--- src/rtl/vedic_pp_accum.sv ---
// vedic_pp_accum: final accumulation stage of the Vedic multiplier.
// Combines the four 2W-bit partial products into the 4W-bit product using a
// CHUNK-bit full-adder ripple slice, with a registered carry between chunks.
//
// Handshakes: a transfer happens on a rising edge where valid && ready are
// both high. in_ready is high only in IDLE; out_valid is high only in DONE,
// and out_product stays stable until out_ready completes the transfer.
module vedic_pp_accum #(
  parameter int W     = 16,
  parameter int CHUNK = 8
) (
  input  logic             clk,
  input  logic             rst,
  input  logic             in_valid,
  output logic             in_ready,
  input  logic [2*W-1:0]   q0,
  input  logic [2*W-1:0]   q1,
  input  logic [2*W-1:0]   q2,
  input  logic [2*W-1:0]   q3,
  output logic             out_valid,
  input  logic             out_ready,
  output logic [4*W-1:0]   out_product,
  output logic [1:0]       o_dbg_state
);

  localparam int N_MID = (2 * W) / CHUNK;
  localparam int N_FIN = (3 * W) / CHUNK;
  localparam int IDX_W = $clog2(N_FIN);

  if ((CHUNK <= 0) || ((W % CHUNK) != 0)) begin : g_bad_chunk
    $error("vedic_pp_accum: CHUNK must divide W");
  end

  typedef enum logic [1:0] {
    S_IDLE = 2'd0,
    S_MID  = 2'd1,
    S_FIN  = 2'd2,
    S_DONE = 2'd3
  } state_t;

  state_t             r_state;
  state_t             w_next;
  logic [IDX_W-1:0]   r_idx;
  logic               r_carry;
  logic [2*W-1:0]     r_op1;
  logic [2*W-1:0]     r_op2;
  logic [2*W:0]       r_m;
  logic [4*W-1:0]     r_t;
  logic [4*W-1:0]     r_prod;

  int                 w_base;
  logic [3*W-1:0]     w_m_ext;
  logic [CHUNK-1:0]   w_a;
  logic [CHUNK-1:0]   w_b;
  logic [CHUNK-1:0]   w_sum;
  logic               w_cout;
  logic               w_c;
  logic               w_last_mid;
  logic               w_last_fin;

  assign w_base      = int'(r_idx) * CHUNK;
  // M bits at or above 2W+1 read as zero in the FIN pass.
  assign w_m_ext     = {{(W-1){1'b0}}, r_m};
  assign w_last_mid  = (r_idx == IDX_W'(N_MID - 1));
  assign w_last_fin  = (r_idx == IDX_W'(N_FIN - 1));
  assign out_product = r_prod;
  assign o_dbg_state = r_state;

  // Select slice operands: q1/q2 chunks while forming M, T/M chunks while folding.
  always_comb begin
    w_a = '0;
    w_b = '0;
    if (r_state == S_MID) begin
      w_a = r_op1[w_base +: CHUNK];
      w_b = r_op2[w_base +: CHUNK];
    end else if (r_state == S_FIN) begin
      w_a = r_t[W + w_base +: CHUNK];
      w_b = w_m_ext[w_base +: CHUNK];
    end
  end

  // CHUNK-bit ripple of full-adder cells fed by the registered carry.
  always_comb begin
    w_sum = '0;
    w_c   = r_carry;
    for (int i = 0; i < CHUNK; i++) begin
      w_sum[i] = w_a[i] ^ w_b[i] ^ w_c;
      w_c      = (w_a[i] & w_b[i]) | (w_c & (w_a[i] ^ w_b[i]));
    end
    w_cout = w_c;
  end

  // State register.
  always_ff @(posedge clk or posedge rst) begin
    if (rst) r_state <= S_IDLE;
    else     r_state <= w_next;
  end

  // Next-state and handshake outputs.
  always_comb begin
    w_next    = r_state;
    in_ready  = 1'b0;
    out_valid = 1'b0;
    case (r_state)
      S_IDLE: begin
        in_ready = 1'b1;
        if (in_valid) w_next = S_MID;
      end
      S_MID:  if (w_last_mid) w_next = S_FIN;
      S_FIN:  if (w_last_fin) w_next = S_DONE;
      S_DONE: begin
        out_valid = 1'b1;
        if (out_ready) w_next = S_IDLE;
      end
      default: w_next = S_IDLE;
    endcase
  end

  // Datapath: capture on accept, build M chunk by chunk, then fold M<<W into T.
  always_ff @(posedge clk or posedge rst) begin
    if (rst) begin
      r_idx   <= '0;
      r_carry <= 1'b0;
      r_op1   <= '0;
      r_op2   <= '0;
      r_m     <= '0;
      r_t     <= '0;
      r_prod  <= '0;
    end else begin
      case (r_state)
        S_IDLE: begin
          if (in_valid) begin
            r_op1   <= q1;
            r_op2   <= q2;
            r_t     <= {q3, q0};
            r_m     <= '0;
            r_idx   <= '0;
            r_carry <= 1'b0;
          end
        end
        S_MID: begin
          r_m[w_base +: CHUNK] <= w_sum;
          if (w_last_mid) begin
            r_m[2*W] <= w_cout;
            r_idx    <= '0;
            r_carry  <= 1'b0;
          end else begin
            r_idx    <= r_idx + IDX_W'(1);
            r_carry  <= w_cout;
          end
        end
        S_FIN: begin
          // T[W-1:0] is never written: the low half of q0 passes straight through.
          r_t[W + w_base +: CHUNK] <= w_sum;
          if (w_last_fin) begin
            r_prod  <= {w_sum, r_t[4*W-CHUNK-1:0]};
            r_idx   <= '0;
            r_carry <= 1'b0;
          end else begin
            r_idx   <= r_idx + IDX_W'(1);
            r_carry <= w_cout;
          end
        end
        default: ;
      endcase
    end
  end

  // The product fits in 4W bits, so the last fold can never carry out.
  a_fin_no_carry: assert property (@(posedge clk) disable iff (rst)
    (r_state == S_FIN && w_last_fin) |-> !w_cout);

endmodule
--- config.mk ---
export PLATFORM = ihp-sg13g2
export DESIGN_NAME = vedic_pp_accum
export DESIGN_NICKNAME = d
export VERILOG_FILES = /design/src/rtl/vedic_pp_accum.sv
export SDC_FILE = /design/constraint.sdc
export NUM_CORES = 1
export LEC_CHECK = 0
export ABC_AREA = 1
export BUFFER_PORTS_ARGS = -buffer_cell sg13g2_buf_2
export CAP_MARGIN = 10
export CORE_AREA = 20 20 276 279
export CTS_CLUSTER_DIAMETER = 200
export CTS_CLUSTER_SIZE = 6
export DETAILED_ROUTE_END_ITERATION = 8
export DIE_AREA = 0 0 296 299
export SETUP_SLACK_MARGIN = 0.02
export SLEW_MARGIN = 20
export SYNTH_ARGS = -nofsm -noshare
export SYNTH_HDL_FRONTEND = slang
export SYNTH_SLANG_ARGS = --single-unit
--- constraint.sdc ---
create_clock -name clk -period 11.1 [get_ports clk]
set_clock_uncertainty 0.1 [all_clocks]
set_input_delay 0.555 -clock clk [delete_from_list [all_inputs] [get_ports clk]]
set_output_delay 0.555 -clock clk [all_outputs]
set_load 0.01 [all_outputs]
Word level (Yosys, flattened, before mapping)
Cells that the tools add are included.
- register bits after elaboration: 231
- input port bits: 132
- output and inout port bits: 68
- add/subtract/negate cells: 4
- equal/unequal tests: 9
- shift-type cells: 8
- mux-type cells: 26
- bitwise logic cells: 40
- reduce and logical (&&, ||, !) cells: 10
- operators by type and width (cell ; number):
    one-hot mux 64 bit (2 select lines) ; 1
    one-hot mux 33 bit (2 select lines) ; 1
    bitwise mux 64 bit ; 1
    2-to-1 mux 64 bit ; 1
    variable shift 8 x 33 -> 64 bit, first input constant ; 1
    indexed part select 32 x 7 -> 8 bit ; 2
    indexed part select 64 x 32 -> 8 bit ; 1
    indexed part select 8 x 33 -> 64 bit ; 1
    indexed part select 48 x 7 -> 8 bit ; 1
    bitwise mux 33 bit ; 1
    2-to-1 mux 33 bit ; 1
    negator 6 -> 33 bit ; 1
    negator 7 -> 33 bit ; 1
    variable shift 8 x 33 -> 33 bit, first input constant ; 1
    indexed part select 8 x 33 -> 33 bit ; 1
    2-to-1 mux 8 bit ; 4
    bitwise AND 1 bit ; 16
    bitwise XOR 1 bit ; 16
    AND reduction 2 bit ; 5
    2-to-1 mux 3 bit ; 3
    one-hot mux 3 bit (3 select lines) ; 1
    2-to-1 mux 2 bit ; 4
    != test 2 bit, second input constant ; 4
    bitwise OR 1 bit ; 8
    13 further kinds ; 20

Depth between registers and ports, before layout
Gate-level depths: netlist (run 1).
- depth in word-level cells: 24
- mapped depth: 29
- mapped depth without buffers: 28

Worst setup path after synthesis (run 1)
OpenSTA, ideal clock, no wires.
- path kind: flip-flop to flip-flop
- start: register r_state[1] (netlist: o_dbg_state[1])
- end: register r_t[63]
- library setup time: 0.122 ns
- arrival time: 1.805 ns
- slack: 9.073 ns
- stages on the path, launching flop included: 27
- buffers on the path: 3
- clock period less this slack: 2.027 ns
- cell sequence: dfrbpq_1 -> buf_8 -> nand2_1 -> buf_4 -> nor2_2 -> buf_2 -> nor2b_1 -> nor2b_1 -> nand2_1 -> nor2_2 -> o21ai_1 -> nand2_2 -> nand2_1 -> nand2_2 -> nand2_2 -> nand2_2 -> nand2_2 -> nand2_2 -> nand2_2 -> nand2_2 -> nand2_2 -> nand2_2 -> nand3_1 -> nand2_2 -> inv_4 -> nand2_2 -> a21oi_2
- longest elaborated chain between the ends: 22
- ends and longest elaborated chain (element ; line ; source):
    start, declared ; 41 ; state_t r_state;
    start signal, assigned ; 96 ; else r_state <= w_next;
    equality test 2 bit ; 76, 130 ;
    2-to-1 mux 8 bit ; 76 ; end else if (r_state == S_FIN) begin
    2-to-1 mux 8 bit ; 73 ; if (r_state == S_MID) begin
    bitwise XOR 1 bit ; 87, 88 ;
    bitwise AND 1 bit ; 88 ; w_c = (w_a[i] & w_b[i]) | (w_c & (w_a[i] ^ w_b[i]));
    bitwise OR 1 bit ; 88 ;
    bitwise AND 1 bit ; 88 ;
    bitwise OR 1 bit ; 88 ;
    [6 not listed] ; - ;
    bitwise AND 1 bit ; 88 ;
    bitwise OR 1 bit ; 88 ;
    bitwise AND 1 bit ; 88 ;
    bitwise OR 1 bit ; 88 ;
    bitwise XOR 1 bit ; 87 ; w_sum[i] = w_a[i] ^ w_b[i] ^ w_c;
    indexed part select 8 x 33 -> 64 bit ; 154 ; r_t[W + w_base +: CHUNK] <= w_sum;
    bitwise mux 64 bit ; 154 ;
    one-hot mux 64 bit (2 select lines) ; 130 ; case (r_state)
    end signal, assigned ; 135 ; r_t <= {q3, q0};
    end signal, assigned by index ; 154 ;
    end, declared ; 48 ; logic [4*W-1:0] r_t;
Parallel ways exist; a longest one is shown, timed or not.
A chain may end at the register's enable or synchronous reset.

Final worst setup path (run 1)
- start: register r_idx[0]
- end: register r_prod[63] (netlist: out_product[63])
- longest elaborated chain between the ends: 20
- ends and longest elaborated chain (element ; line ; source):
    start, declared ; 43 ; logic [IDX_W-1:0] r_idx;
    start signal, assigned ; 148 ; r_idx <= r_idx + IDX_W'(1);
    start signal, assigned ; 160 ; r_idx <= r_idx + IDX_W'(1);
    adder 5 x 6 -> 7 bit ; 77 ; w_a = r_t[W + w_base +: CHUNK];
    indexed part select 64 x 32 -> 8 bit ; 77 ;
    2-to-1 mux 8 bit ; 76 ;
    2-to-1 mux 8 bit ; 73 ;
    bitwise XOR 1 bit ; 88 ;
    bitwise AND 1 bit ; 88 ;
    bitwise OR 1 bit ; 88 ;
    bitwise AND 1 bit ; 88 ;
    [4 not listed] ; - ;
    bitwise OR 1 bit ; 88 ;
    bitwise AND 1 bit ; 88 ;
    bitwise OR 1 bit ; 88 ;
    bitwise AND 1 bit ; 88 ;
    bitwise OR 1 bit ; 88 ;
    bitwise AND 1 bit ; 88 ;
    bitwise OR 1 bit ; 88 ;
    bitwise XOR 1 bit ; 87 ;
    end signal, assigned ; 156 ; r_prod <= {w_sum, r_t[4*W-CHUNK-1:0]};
    end, declared ; 49 ; logic [4*W-1:0] r_prod;
Parallel ways exist; a longest one is shown, timed or not.

==> results list, run 1 <==
- Largest net degree at the start of global routing: 9
- Dividing total power by cell area gives a power density of around 160 nW/um^2.
* DRC: 0
- Dividing the detail-routed wire length by the instance count gives between 30 and 40 um.
- The number of max-fanout violations in the final report is 0.
- Number of buffers added by the clock tree synthesis step: 48
- Final layout net count: roughly 1.5k
- Fill cell instance count of the final layout: 4096
- Of the synthesized area, sequential elements account for 0.581.
- Number of cells on the worst reg-to-reg path: 27
- VDD sags by at most 1.90 mV.
* Antenna violations before repair: 0
- The multi-input combinational cells in the finished layout cover a total of between 6000 and 7000 um^2.
* Number of hold violations in the final report: 0
- Across every metal layer, demand over resource in global routing totals 0.0751.
- Cell at the root of the clock tree: buf_8
- Remaining number of nets flagged by the antenna check after routing: 0
- The biggest area contributor in the post-synthesis netlist is dfrbpq_1.
- Among all stages on the critical path, the largest delay is contributed by buf_1.
- After the first detailed-routing iteration, the DRC count stood at 578.
* Leading cell types in the layout, fill and taps excluded: dfrbpq_1, buf_2, buf_1
* Endpoint of the lowest-slack register-to-register path: out_product[63]
* R2r setup slk: slightly above 8000 ps
- Detailed-router iteration count before antenna repair: 5
* Number of H-tree branching levels: 3
- Setup repair after global routing left no endpoint under its margin.
* Worst setup SP type: flop
* Hold-fix buffer count after cts: 0
* Setup crit end: out_product[63]
* Initial Util: 0.301
* Area Overhead vs Synth: 21.4%
- The congestion estimate from routability-driven global placement came to approximately 0.56.
- Max-cap violations in this run came to 0.
* Leakage power summed over all cells: 2720 nW
- After floorplanning, the core was sized to cover between 60000 and 70000 um^2.
* Setup TNS after final layout: 0 ps
* Yosys warning count: 1
* Startpoint of the tightest hold check path: r_t[1]
* Most frequent standard cell in the layout excluding fill and tap cells: dfrbpq_1
* Fraction of layout instances using a drive strength above 1: 0.208
* CTS tree: built
* Most used cell along the critical path: nand2_2
- Detailed routing inserted a total of approximately 9k vias.
* Average cell area after synthesis: between 15 and 20 um^2
- Arrival time of data at the critical path endpoint: about 3000 ps
* Remaining Overflow, GRT: 0
- Critical path's largest stage delay: ~230 ps
- Of the post-synthesis cell area, the dominant cell type holds 0.581.
- The clock period could shrink to between 2000 and 3000 ps.
- Number of slew-limit violations in the final report: 0
* Maximum frequency from static timing analysis: about 340 MHz
* Origin of the critical flop-to-flop path: r_idx[0]
- Outcome: completed
- Global-route wire length before repair: ~74000 um
* Worst setup startpoint: r_idx[0]
- STA classifies the critical path endpoint as a flop.
- For the worst-skew pair, the clock arrives at the later sink with an insertion delay of ~310 ps.
- At the end of the flow the core is filled with cells to 0.365.
* Headroom to the max-slew limit: 0.796
- The floorplan has between 60 and 70 rows.
* Detailed-route wire length: 51600 um
- The die is 296 um wide.
- Post-Synthesis Cell Area: approximately 19000 um^2
* Post-CTS resize count: 0
- The number of different library cells used by synthesis comes to 28.
- Number of tap cells inserted: 0
- After clock tree synthesis, the clock-pin slew on the worst setup and hold paths is 20 ps.
- The floorplan step set the die height to between 200 and 300 um.
* Type of the worst setup path: flop to flop
- Data on the critical path is required at its endpoint by 11160 ps.
* I/O pins: 200
- Synthesis produced ~1.1k cells.
- Once the clock tree was built, the setup fixing pass inserted 0 buffers.
- Net count of the mapped netlist: 1229
- The worst hold path belongs to the class flop to flop.
- Of the available clock period, the critical path in the final layout requires 0.267.
* Die ar.: 88500 um^2
* Longest Clk Path Bufs: 3
- The wire-length estimate of the detail-placed layout is between 40000 and 50000 um.
* Worst-path fanout max: 8
- Vias/cell: between 6 and 7
* Storage cell area: 11300 um^2
* Sink Count: about 230
* N_diodes: 0
- Vias in the first global route: around 9.5k
- #FFs+latches synth: 231
- Yosys attributes the largest share of cell area to dfrbpq_1, mux2_1, a22oi_1.
* Slew of the pin with the lowest slew margin: 512 ps
* Count of buffers from port buffering: slightly below 200
- Setup violations remaining at the end of the flow were counted as 0.
[through the flow]
| stage | std cells | hold slack, ps | worst slack, ps | area (um^2) | total power [mW] |
|---|---|---|---|---|---|
| after floorplan | 1097 | 168 | 6330 | 19500 | 2.44 |
| after global placement | 1355 | 178 | 8390 | 21600 | 2.83 |
| after detailed placement | 1355 | 182 | 8220 | 21600 | 2.84 |
| after CTS | 1405 | 189 | 8210 | 23700 | 3.71 |
| after global routing | 1405 | 199 | 7900 | 23700 | 3.87 |
| final | 1405 | 183 | 8140 | 23700 | 3.70 |
[power by group]
| group | total (mW) | internal, mW | switching [mW] |
|---|---|---|---|
| clock network | 0.862 | 0.587 | 0.273 |
| registers | 1.79 | 1.65 | 0.143 |
| logic | 1.05 | 0.388 | 0.659 |
[worst min path at each step]
stage | endpoint | slack (ps) | cells past startpoint
after floorplan | r_m[29] | 170 | 2
after global placement | r_t[7] | 180 | 2
after detailed placement | r_m[19] | 180 | 2
after CTS | r_m[19] | 190 | 2
after global routing | r_m[2] | 200 | 2
final | out_product[1] | 180 | 2
[Yosys cell counts (all sizes together)]
cell and instances:
a21o 14, a21oi 100, a221oi 3, a22oi 85, buf 61, dfrbpq 231, inv 113, mux2 84
nand2 139, nand2b 13, nand3 11, nand3b 1, nor2 112, nor2b 21, nor3 1, o21ai 94
or2 7, xnor2 7
[routing by layer]
layer	part of all wire	GRT usage	vias up	wire length [um]
Metal1	-	-	4495	-
Metal2	0.48	0.180	4295	24900
Metal3	0.47	0.126	297	24200
Metal5	0.00066	0	-	34
Metal4	0.046	0	2	2370
[logic make-up (layout without fill, tap and decap cells)]
group / Yosys count / after routing / share of synthesized area
and+or+nand+nor: 305 / 305 / 0.125
AOI/OAI and AO/OA: 296 / 296 / 0.150
DFF: 231 / 231 / 0.581
buffers and inverters: 174 / 482 / 0.0610
muxes: 84 / 84 / 0.0782
xor gates and xnor gates: 7 / 7 / 0.00521
[sequential cells by signal, summed over array words and instances (netlist names)]
register     count
o_dbg_state      2
r_op2           32
r_op1           32
r_carry          1
r_m             33
r_idx            3
r_t             64
out_product     64
[critical path, delay by kind of cell, from the launching register on]
| kind | cells | cell delay (ps) |
|---|---|---|
| compound gates | 3 | 220 |
| buf+inv | 6 | 960 |
| flops | 1 | 200 |
| simple gates | 17 | 1170 |
| xor+xnor | 1 | 160 |
[area by class of cell]
| cell class | instances | area share |
|---|---|---|
| Sequential cell | 231 | 0.478 |
| Multi-Input combinational cell | 692 | 0.295 |
| Timing Repair Buffer | 319 | 0.113 |
| Clock buffer | 50 | 0.0867 |
| Inverter | 113 | 0.0266 |
No activity file was read; power rests on OpenSTA's default activity.
==> run 2, diff against run 1 <==
Clock period 11.1 ns to 3.1 ns, I/O delays scaled along.
==> results list, run 2 (synthesis gave the netlist of run 1 again) <==
* Time the worst path needs with I/O delays and setup: 2660 ps (-305 ps)
- In this run the critical register-to-register path is captured at r_t[39].
- Global-route wire length before repair: 76500 um (+3.3%)
* Initial Util: 0.301 (unchanged)
- Post-route clock period utilization: 0.857 (+0.590)
- The number of DRC violations after detailed routing came to 0 (unchanged).
- Part of the power in combinational logic: 0.289 (+0.006)
* Cell at the root of the clock tree: buf_8
* Slew of the pin with the lowest slew margin: 481 ps (-31.1 ps)
- The largest net degree at the start of global routing came to 9 (unchanged).
- WP data required: 3180 ps (-7980 ps)
- The Metal3 routed wirelength was 23800 um (-1.6%).
- Leakage power summed over all cells: 2650 nW (-2.3%)
- Maximum frequency from static timing analysis: 376 MHz (+11%)
- The total track usage was 0.0764 (+0.00139).
* Die height: 299 um (unchanged)
* Remaining Overflow, GRT: 0 (unchanged)
- Metal4 wire len: 2460 um (+3.8%)
* Vias/cell: 6.32 (-2.3%)
* Internal power of the cells: 9.48 mW (+260%)
- The post-detailed-routing wire length was 52800 um (+2.3%).
* Setup repair after global routing missed its margin: no
* Final count of negative-setup-slack endpoints: 0 (unchanged)
* Metal2 Routed Length: 26500 um (+6.1%)
* Outcome: completed
* Relative contribution of the clock network to total power: 0.230 (-0.003)
* Startpoint of the tightest hold check path: q3[0]
* Most used cell along the critical path: nand2_2
- Critical path cell sequence: buf_1 > nor2_2 > buf_1 > buf_1 > a22oi_1 > nand2_1 > a22oi_1 > xnor2_1 > nand2_2 > nand2_2 > nand2_2 > nand2_2 > nand2_2 > nand2_2 > nand2_2 > nand2_2 > nand2_2 > nand2_1 > nand2_2 > nand3_1 > nand2_1 > nand2b_1 > nand2_1
- The library cell used most frequently in the layout, excluding fill and tap cells, is dfrbpq_1.
- Sink Count: 231 (unchanged)
- Number of cells on the worst reg-to-reg path: 23 (-15%)
- The horizontal die dimension is 296 um (unchanged).
- Clock Pin Slew Worst Setup and Hold Paths: 20 ps (about the same)
* Count of standard-cell rows: 67 (unchanged)
- Worst setup SP type: flop
- Number of maximum-capacitance constraint violations: 0 (unchanged)
- The worst-case hold slack was 38.7 ps (-144 ps).
* Via count: 9524 (+4.8%)
- Worst setup EP type: flop
- Post-CTS setup-driven buffer insertion count: 0 (unchanged)
- The number of cells on the worst hold path came to 4 (+2).
* Headroom to the max-slew limit: 0.808 (+0.0124)
- The top fanout value on the critical path is 8 (unchanged).
* Peak supply drop: 8.07 mV (+320%)
- The violation count after the first detailed-route iteration is 518 (-10%).
* Origin of the critical flop-to-flop path: r_idx[0]
* Number of slew-limit violations in the final report: 0 (unchanged)
* Critical path's largest stage delay: 220 ps (about the same)
* Arrival time of data at the critical path endpoint: 2740 ps (-280 ps)
* Clock network latency to the later pin of the worst-skew pair: 310 ps (about the same)
- Number of H-tree branching levels: 3 (unchanged)
* Count of buffers from port buffering: 199 (unchanged)
- Detailed-router iteration count before antenna repair: 4 (-1)
* Class of the tightest hold or removal check: primary input to flop
- Fraction of layout instances using a drive strength above 1: 0.196 (-0.0114)
- The average wire per standard cell is 35.0 um (-4.6%).
- The post-layout net count was 1639 (+6.6%).
- The area growth from synthesis to layout is 29.9%.
* Longest Clk Path Bufs: 3 (unchanged)
* Leading cell types in the layout, fill and taps excluded: dfrbpq_1, buf_2, buf_1
- The number of max-fanout violations in the final report was 0 (unchanged).
- Antenna violations before repair: 0 (unchanged)
- Floorplan core area: 64800 um^2 (unchanged)
* I/O pins: 200 (unchanged)
* Switch Pwr: 3.88 mW (+260%)
* HPWL after detailed placement: 41700 um (-0.21%)
* Number of buffers added by the clock tree synthesis step: 48 (unchanged)
- The ratio of total power to cell area is 528 nW/um^2 (+240%).
- N_diodes: 0 (unchanged)
- The sequential fraction of design power came to 0.481 (-0.003).
- The final estimated routing congestion in global placement was 0.564 (+0.55%).
- The aggregate negative setup slack came to 0 ps (unchanged).
- Endpoint of the worst hold-timing path: r_t[32]
- The number of tap cells inserted was 0 (unchanged).
* R2r setup slk: 440 ps (-7700 ps)
- The number of global-route vias before repair was 9842 (+4.1%).
- Die ar.: 88500 um^2 (unchanged)
- Type of the worst setup path: flop to flop
- Library cell contributing the largest single delay on the critical path: nor2_2
* Remaining number of nets flagged by the antenna check after routing: 0 (unchanged)
* Sw Ratio: 0.290 (about the same)
- TritonCTS built the clock tree.
- The number of hold-slack violations in the final timing report was 0 (unchanged).
-- run 2: cell types whose count changed in the layout (fill, tap and decap cells not counted), sizes merged --
cell         before  now
buf             369  371
dlygate4sd3       0  100
-- run 2: cell type report --
type | instances | area [um^2]
inverters | 113 | 631
repair buffers | 421 | 4330
clock buffers | 50 | 2050
multi-input cells | 692 | 6990
flip-flops and latches | 231 | 11300
fillers | 3982 | 39500
-- run 2: worst max-delay path, delay by kind of cell, from the launching register on --
kind | cells | cell delay (ps)
xor+xnor | 1 | 160
flops | 1 | 190
buf+inv | 3 | 580
compound gates | 2 | 250
simple gates | 17 | 1260
-- run 2: repair_timing --
| item | in CTS | in global routing |
|---|---|---|
| gates resized for setup | 0 | 0 |
| endpoints found under the hold margin | 99 | 2 |
| hold buffers | 99 | 1 |
-- run 2: power groups by stage --
stage / Sequential [mW] / Clock (mW) / Combinational (mW)
floorplan: 6.34 / 0 / 2.35
global placement: 6.44 / 0 / 3.69
detailed placement: 6.45 / 0 / 3.74
CTS: 6.43 / 3.09 / 3.84
global route: 6.52 / 3.20 / 4.25
finish: 6.42 / 3.07 / 3.86
-- run 2: worst max-delay path by stage --
stage / cells past startpoint / slack (ps) / endpoint / startpoint
finish: 23 / 440 / r_t[39] / r_idx[0]
global route: 24 / 220 / r_t[38] / r_idx[0]
CTS: 25 / 500 / r_t[39] / r_idx[0]
detailed placement: 25 / 510 / r_t[39] / r_idx[0]
global placement: 16 / 570 / r_t[35] / r_idx[0]
floorplan: 1 / 660 / o_dbg_state[0] / rst
-- run 2: stage by stage --
step	instances	setup slack, ps	util	power [mW]	cell area (um^2)
floorplan	1097	657	-	8.69	19500
global placement	1357	569	0.334	10.1	21600
detailed placement	1357	506	0.334	10.2	21600
CTS	1506	497	0.390	13.4	25300
global route	1507	223	0.391	14.0	25300
finish	1507	444	0.391	13.4	25300
-- run 2: routing by layer --
| layer | global-route usage | up-vias | part of all wire |
|---|---|---|---|
| Metal2 | 0.187 | 4523 | 0.50 |
| Metal5 | 0 | - | 0 |
| Metal3 | 0.122 | 294 | 0.45 |
| Metal4 | 0.00316 | 0 | 0.047 |
| Metal1 | - | 4707 | - |
==> run 3, diff against run 2 <==
Settings changed: CAP_MARGIN 10 to unset, CORE_AREA 20 20 276 279 to 20 20 237 326, DIE_AREA 0 0 296 299 to 0 0 257 346, PLACE_DENSITY_LB_ADDON set to 0.12.
==> results list, run 3 (synthesis gave the netlist of run 1 again) <==
- The number of input and output port buffers inserted is 199 (unchanged).
* Outcome: completed
- Time the worst path needs with I/O delays and setup: 2780 ps (+127 ps)
* Headroom to the max-slew limit: 0.825 (+0.0165)
- Setup TNS after final layout: 0 ps (unchanged)
- Setup repair after global routing missed its margin: no
- The share of the cycle needed by the critical path after routing is 0.898 (+0.0409).
- Cell at the root of the clock tree: buf_16
- The final-report max-slew violation count was 0 (unchanged).
- Metal4 wire len: 1130 um (-54%)
- The min-delay analysis places its worst path in the category primary input to flop.
- The y dimension of the die is 346 um (+16%).
- The number of cells on the worst hold path is 3 (-1).
- The number of max-fanout violations in the final report is 0 (unchanged).
- The slowest stage of the critical path belongs to the cell dfrbpq_1.
- The initial antenna violation count came to 0 (unchanged).
* Minimum setup slack after placement: 230 ps (-276 ps)
- The worst setup margin is 317 ps (-127 ps).
- The placement row count was 80 (+19%).
* Via count: 9185 (-3.6%)
- The residual antenna-violating net count after detailed routing came to 0 (unchanged).
- Number of cells on the worst reg-to-reg path: 23 (unchanged)
- Number of maximum-capacitance constraint violations: 0 (unchanged)
* WP data required: 3130 ps (-50 ps)
- Number of buffers added by the clock tree synthesis step: 48 (unchanged)
- The Metal2 routed wirelength after detailed routing was 27700 um (+4.6%).
* Clock network latency to the later pin of the worst-skew pair: 270 ps (-40 ps)
- The worst setup path is of the flop to flop kind.
* Origin of the critical flop-to-flop path: r_idx[0]
- Remaining Overflow, GRT: 0 (unchanged)
- Detailed-route wire length: 54000 um (+2.4%)
- HPWL after detailed placement: 42700 um (+2.4%)
- Die Width: 257 um (-13%)
* Vias/cell: 6.07 (-3.9%)
* Initial Util: 0.298 (-0.00308)
- Area Overhead vs Synth: 31.0%
- The boundary pin count came to 200 (unchanged).
- The number of hold-slack violations in the final timing report is 0 (unchanged).
- Detailed-router iteration count before antenna repair: 5 (+1)
- Startpoint of the tightest hold check path: q3[23]
- Drt wl/cell: 35.7 um (+2.0%)
* Peak supply drop: 9.32 mV (+15%)
- Clock Pin Slew Worst Setup and Hold Paths: 20 ps (about the same)
- The total track usage came to 0.0789 (+0.00241).
- The post-layout net count was 1645 (+0.37%).
- Largest net degree at the start of global routing: 9 (unchanged)
- Critical path cell sequence: buf_1 > nor2_2 > buf_2 > buf_1 > a22oi_1 > a21oi_1 > nand2b_2 > xnor2_1 > nand2_2 > nand2_1 > nand2_2 > nand2_2 > nand2_2 > nand2_2 > nand2_2 > nand2_2 > nand2_2 > nand2_2 > or2_1 > nand2_2 > nor2_2 > o21ai_1 > o21ai_1
- R2r setup slk: 320 ps (-130 ps)
- The number of H-tree levels is 3 (unchanged).
- The worst register-to-register path ends at r_t[38].
* Worst setup EP type: flop
- The ratio of cells with drive above 1 in the final layout was 0.203 (+0.00649).
* N_diodes: 0 (unchanged)
- TritonCTS built the clock tree.
- The library cells used most frequently in the layout, excluding fill and tap cells, are dfrbpq_1, buf_2, buf_1.
- The violation count after the first detailed-route iteration came to 335 (-35%).
- Endpoint of the worst hold-timing path: r_t[55]
- The most numerous cell type found on the critical path is nand2_2.
- The largest buffer count on any clock path came to 3 (unchanged).
- Final count of negative-setup-slack endpoints: 0 (unchanged)
- Slew of the pin with the lowest slew margin: 439 ps (-41.4 ps)
- Worst-path fanout max: 8 (unchanged)
* Cell family contributing the most delay on the critical path: simple AND/OR/NAND/NOR gates
* Post-CTS setup-driven buffer insertion count: 0 (unchanged)
- Sink Count: 231 (unchanged)
- The library cell used most frequently in the layout, excluding fill and tap cells, is dfrbpq_1.
- The delay of the slowest cell on the worst path is 220 ps (about the same).
- Fill cell instance count of the final layout: 4094 (+2.8%)
* Worst setup SP type: flop
* Vias in the first global route: 9952 (+1.1%)
* Leakage power summed over all cells: 2670 nW (+0.57%)
- Wire length on Metal3: 25200 um (+5.7%)
- The ratio of total power to cell area came to 537 nW/um^2 (+1.9%).
- Global-route wire length before repair: 77600 um (+1.4%)
* DRC: 0 (unchanged)
- Maximum frequency from static timing analysis: 359 MHz (-4.6%)
* Sum of buffers and inverters on the critical path: 3 (unchanged)
* Die ar.: 88900 um^2 (+0.47%)
- The number of tap cells inserted came to 0 (unchanged).
- Floorplan core area: 65500 um^2 (+1.0%)
- The final estimated routing congestion in global placement came to 0.544 (-3.6%).
- The data arrival time of the worst path came to 2810 ps (+70 ps).
==> run 3: changes by cell type in the layout (fill, tap and decap cells not counted), sizes merged <==
cell,delta
dlygate4sd3,-4
buf,+10
==> run 3: power by group <==
group | internal, mW | total [mW] | switching, mW
Clock | 2.32 | 3.36 | 1.04
Sequential | 5.90 | 6.43 | 0.525
Combinational | 1.52 | 3.94 | 2.42
==> run 3: worst max-delay path by stage <==
stage / depth (start not counted) / slack (ps) / to / startpoint
after global placement: 26 / 350 / r_t[63] / r_idx[1]
after floorplan: 1 / 660 / o_dbg_state[0] / rst
after global routing: 26 / 60 / out_product[63] / r_idx[1]
after CTS: 24 / 220 / r_t[38] / r_idx[1]
after detailed placement: 24 / 230 / r_t[38] / r_idx[1]
final: 23 / 320 / r_t[38] / r_idx[0]
==> run 3: cell type report <==
| type | instances | area (um^2) | share of cell area |
|---|---|---|---|
| Timing Repair Buffer | 427 | 4360 | 0.171 |
| Inverter | 113 | 633 | 0.0248 |
| Clock buffer | 50 | 2250 | 0.0879 |
| Multi-Input combinational cell | 692 | 6990 | 0.274 |
| Sequential cell | 231 | 11300 | 0.443 |
==> run 3: per-layer routing <==
metal | vias to the layer above | GRT usage | share of wire
Metal2 | 4321 | 0.190 | 0.51
Metal5 | - | 0 | 0.00011
Metal4 | 2 | 0.000527 | 0.021
Metal3 | 142 | 0.131 | 0.47
Metal1 | 4720 | - | -
==> run 3: repair_timing <==
action | CTS | global route
gates resized for setup | 0 | 1
endpoints found under the setup margin | 0 | 19
hold buffers | 96 | 0
endpoints found under the hold margin | 96 | 0
==> run 3: worst min-delay path, stage by stage <==
cell and delay [ps]:
buf_2 70, a21oi_1 80, a21oi_1 70
==> run 3: through the flow <==
| step | util | hold WS [ps] | total power, mW | instance area [um^2] | std cells |
|---|---|---|---|---|---|
| after floorplan | - | 168 | 8.69 | 19500 | 1097 |
| after global placement | 0.332 | 178 | 10.4 | 21700 | 1367 |
| after detailed placement | 0.332 | 181 | 10.4 | 21700 | 1367 |
| after CTS | 0.390 | 4.61 | 13.8 | 25500 | 1513 |
| after global routing | 0.390 | 11.0 | 14.5 | 25500 | 1513 |
| final | 0.390 | 43.4 | 13.7 | 25500 | 1513 |
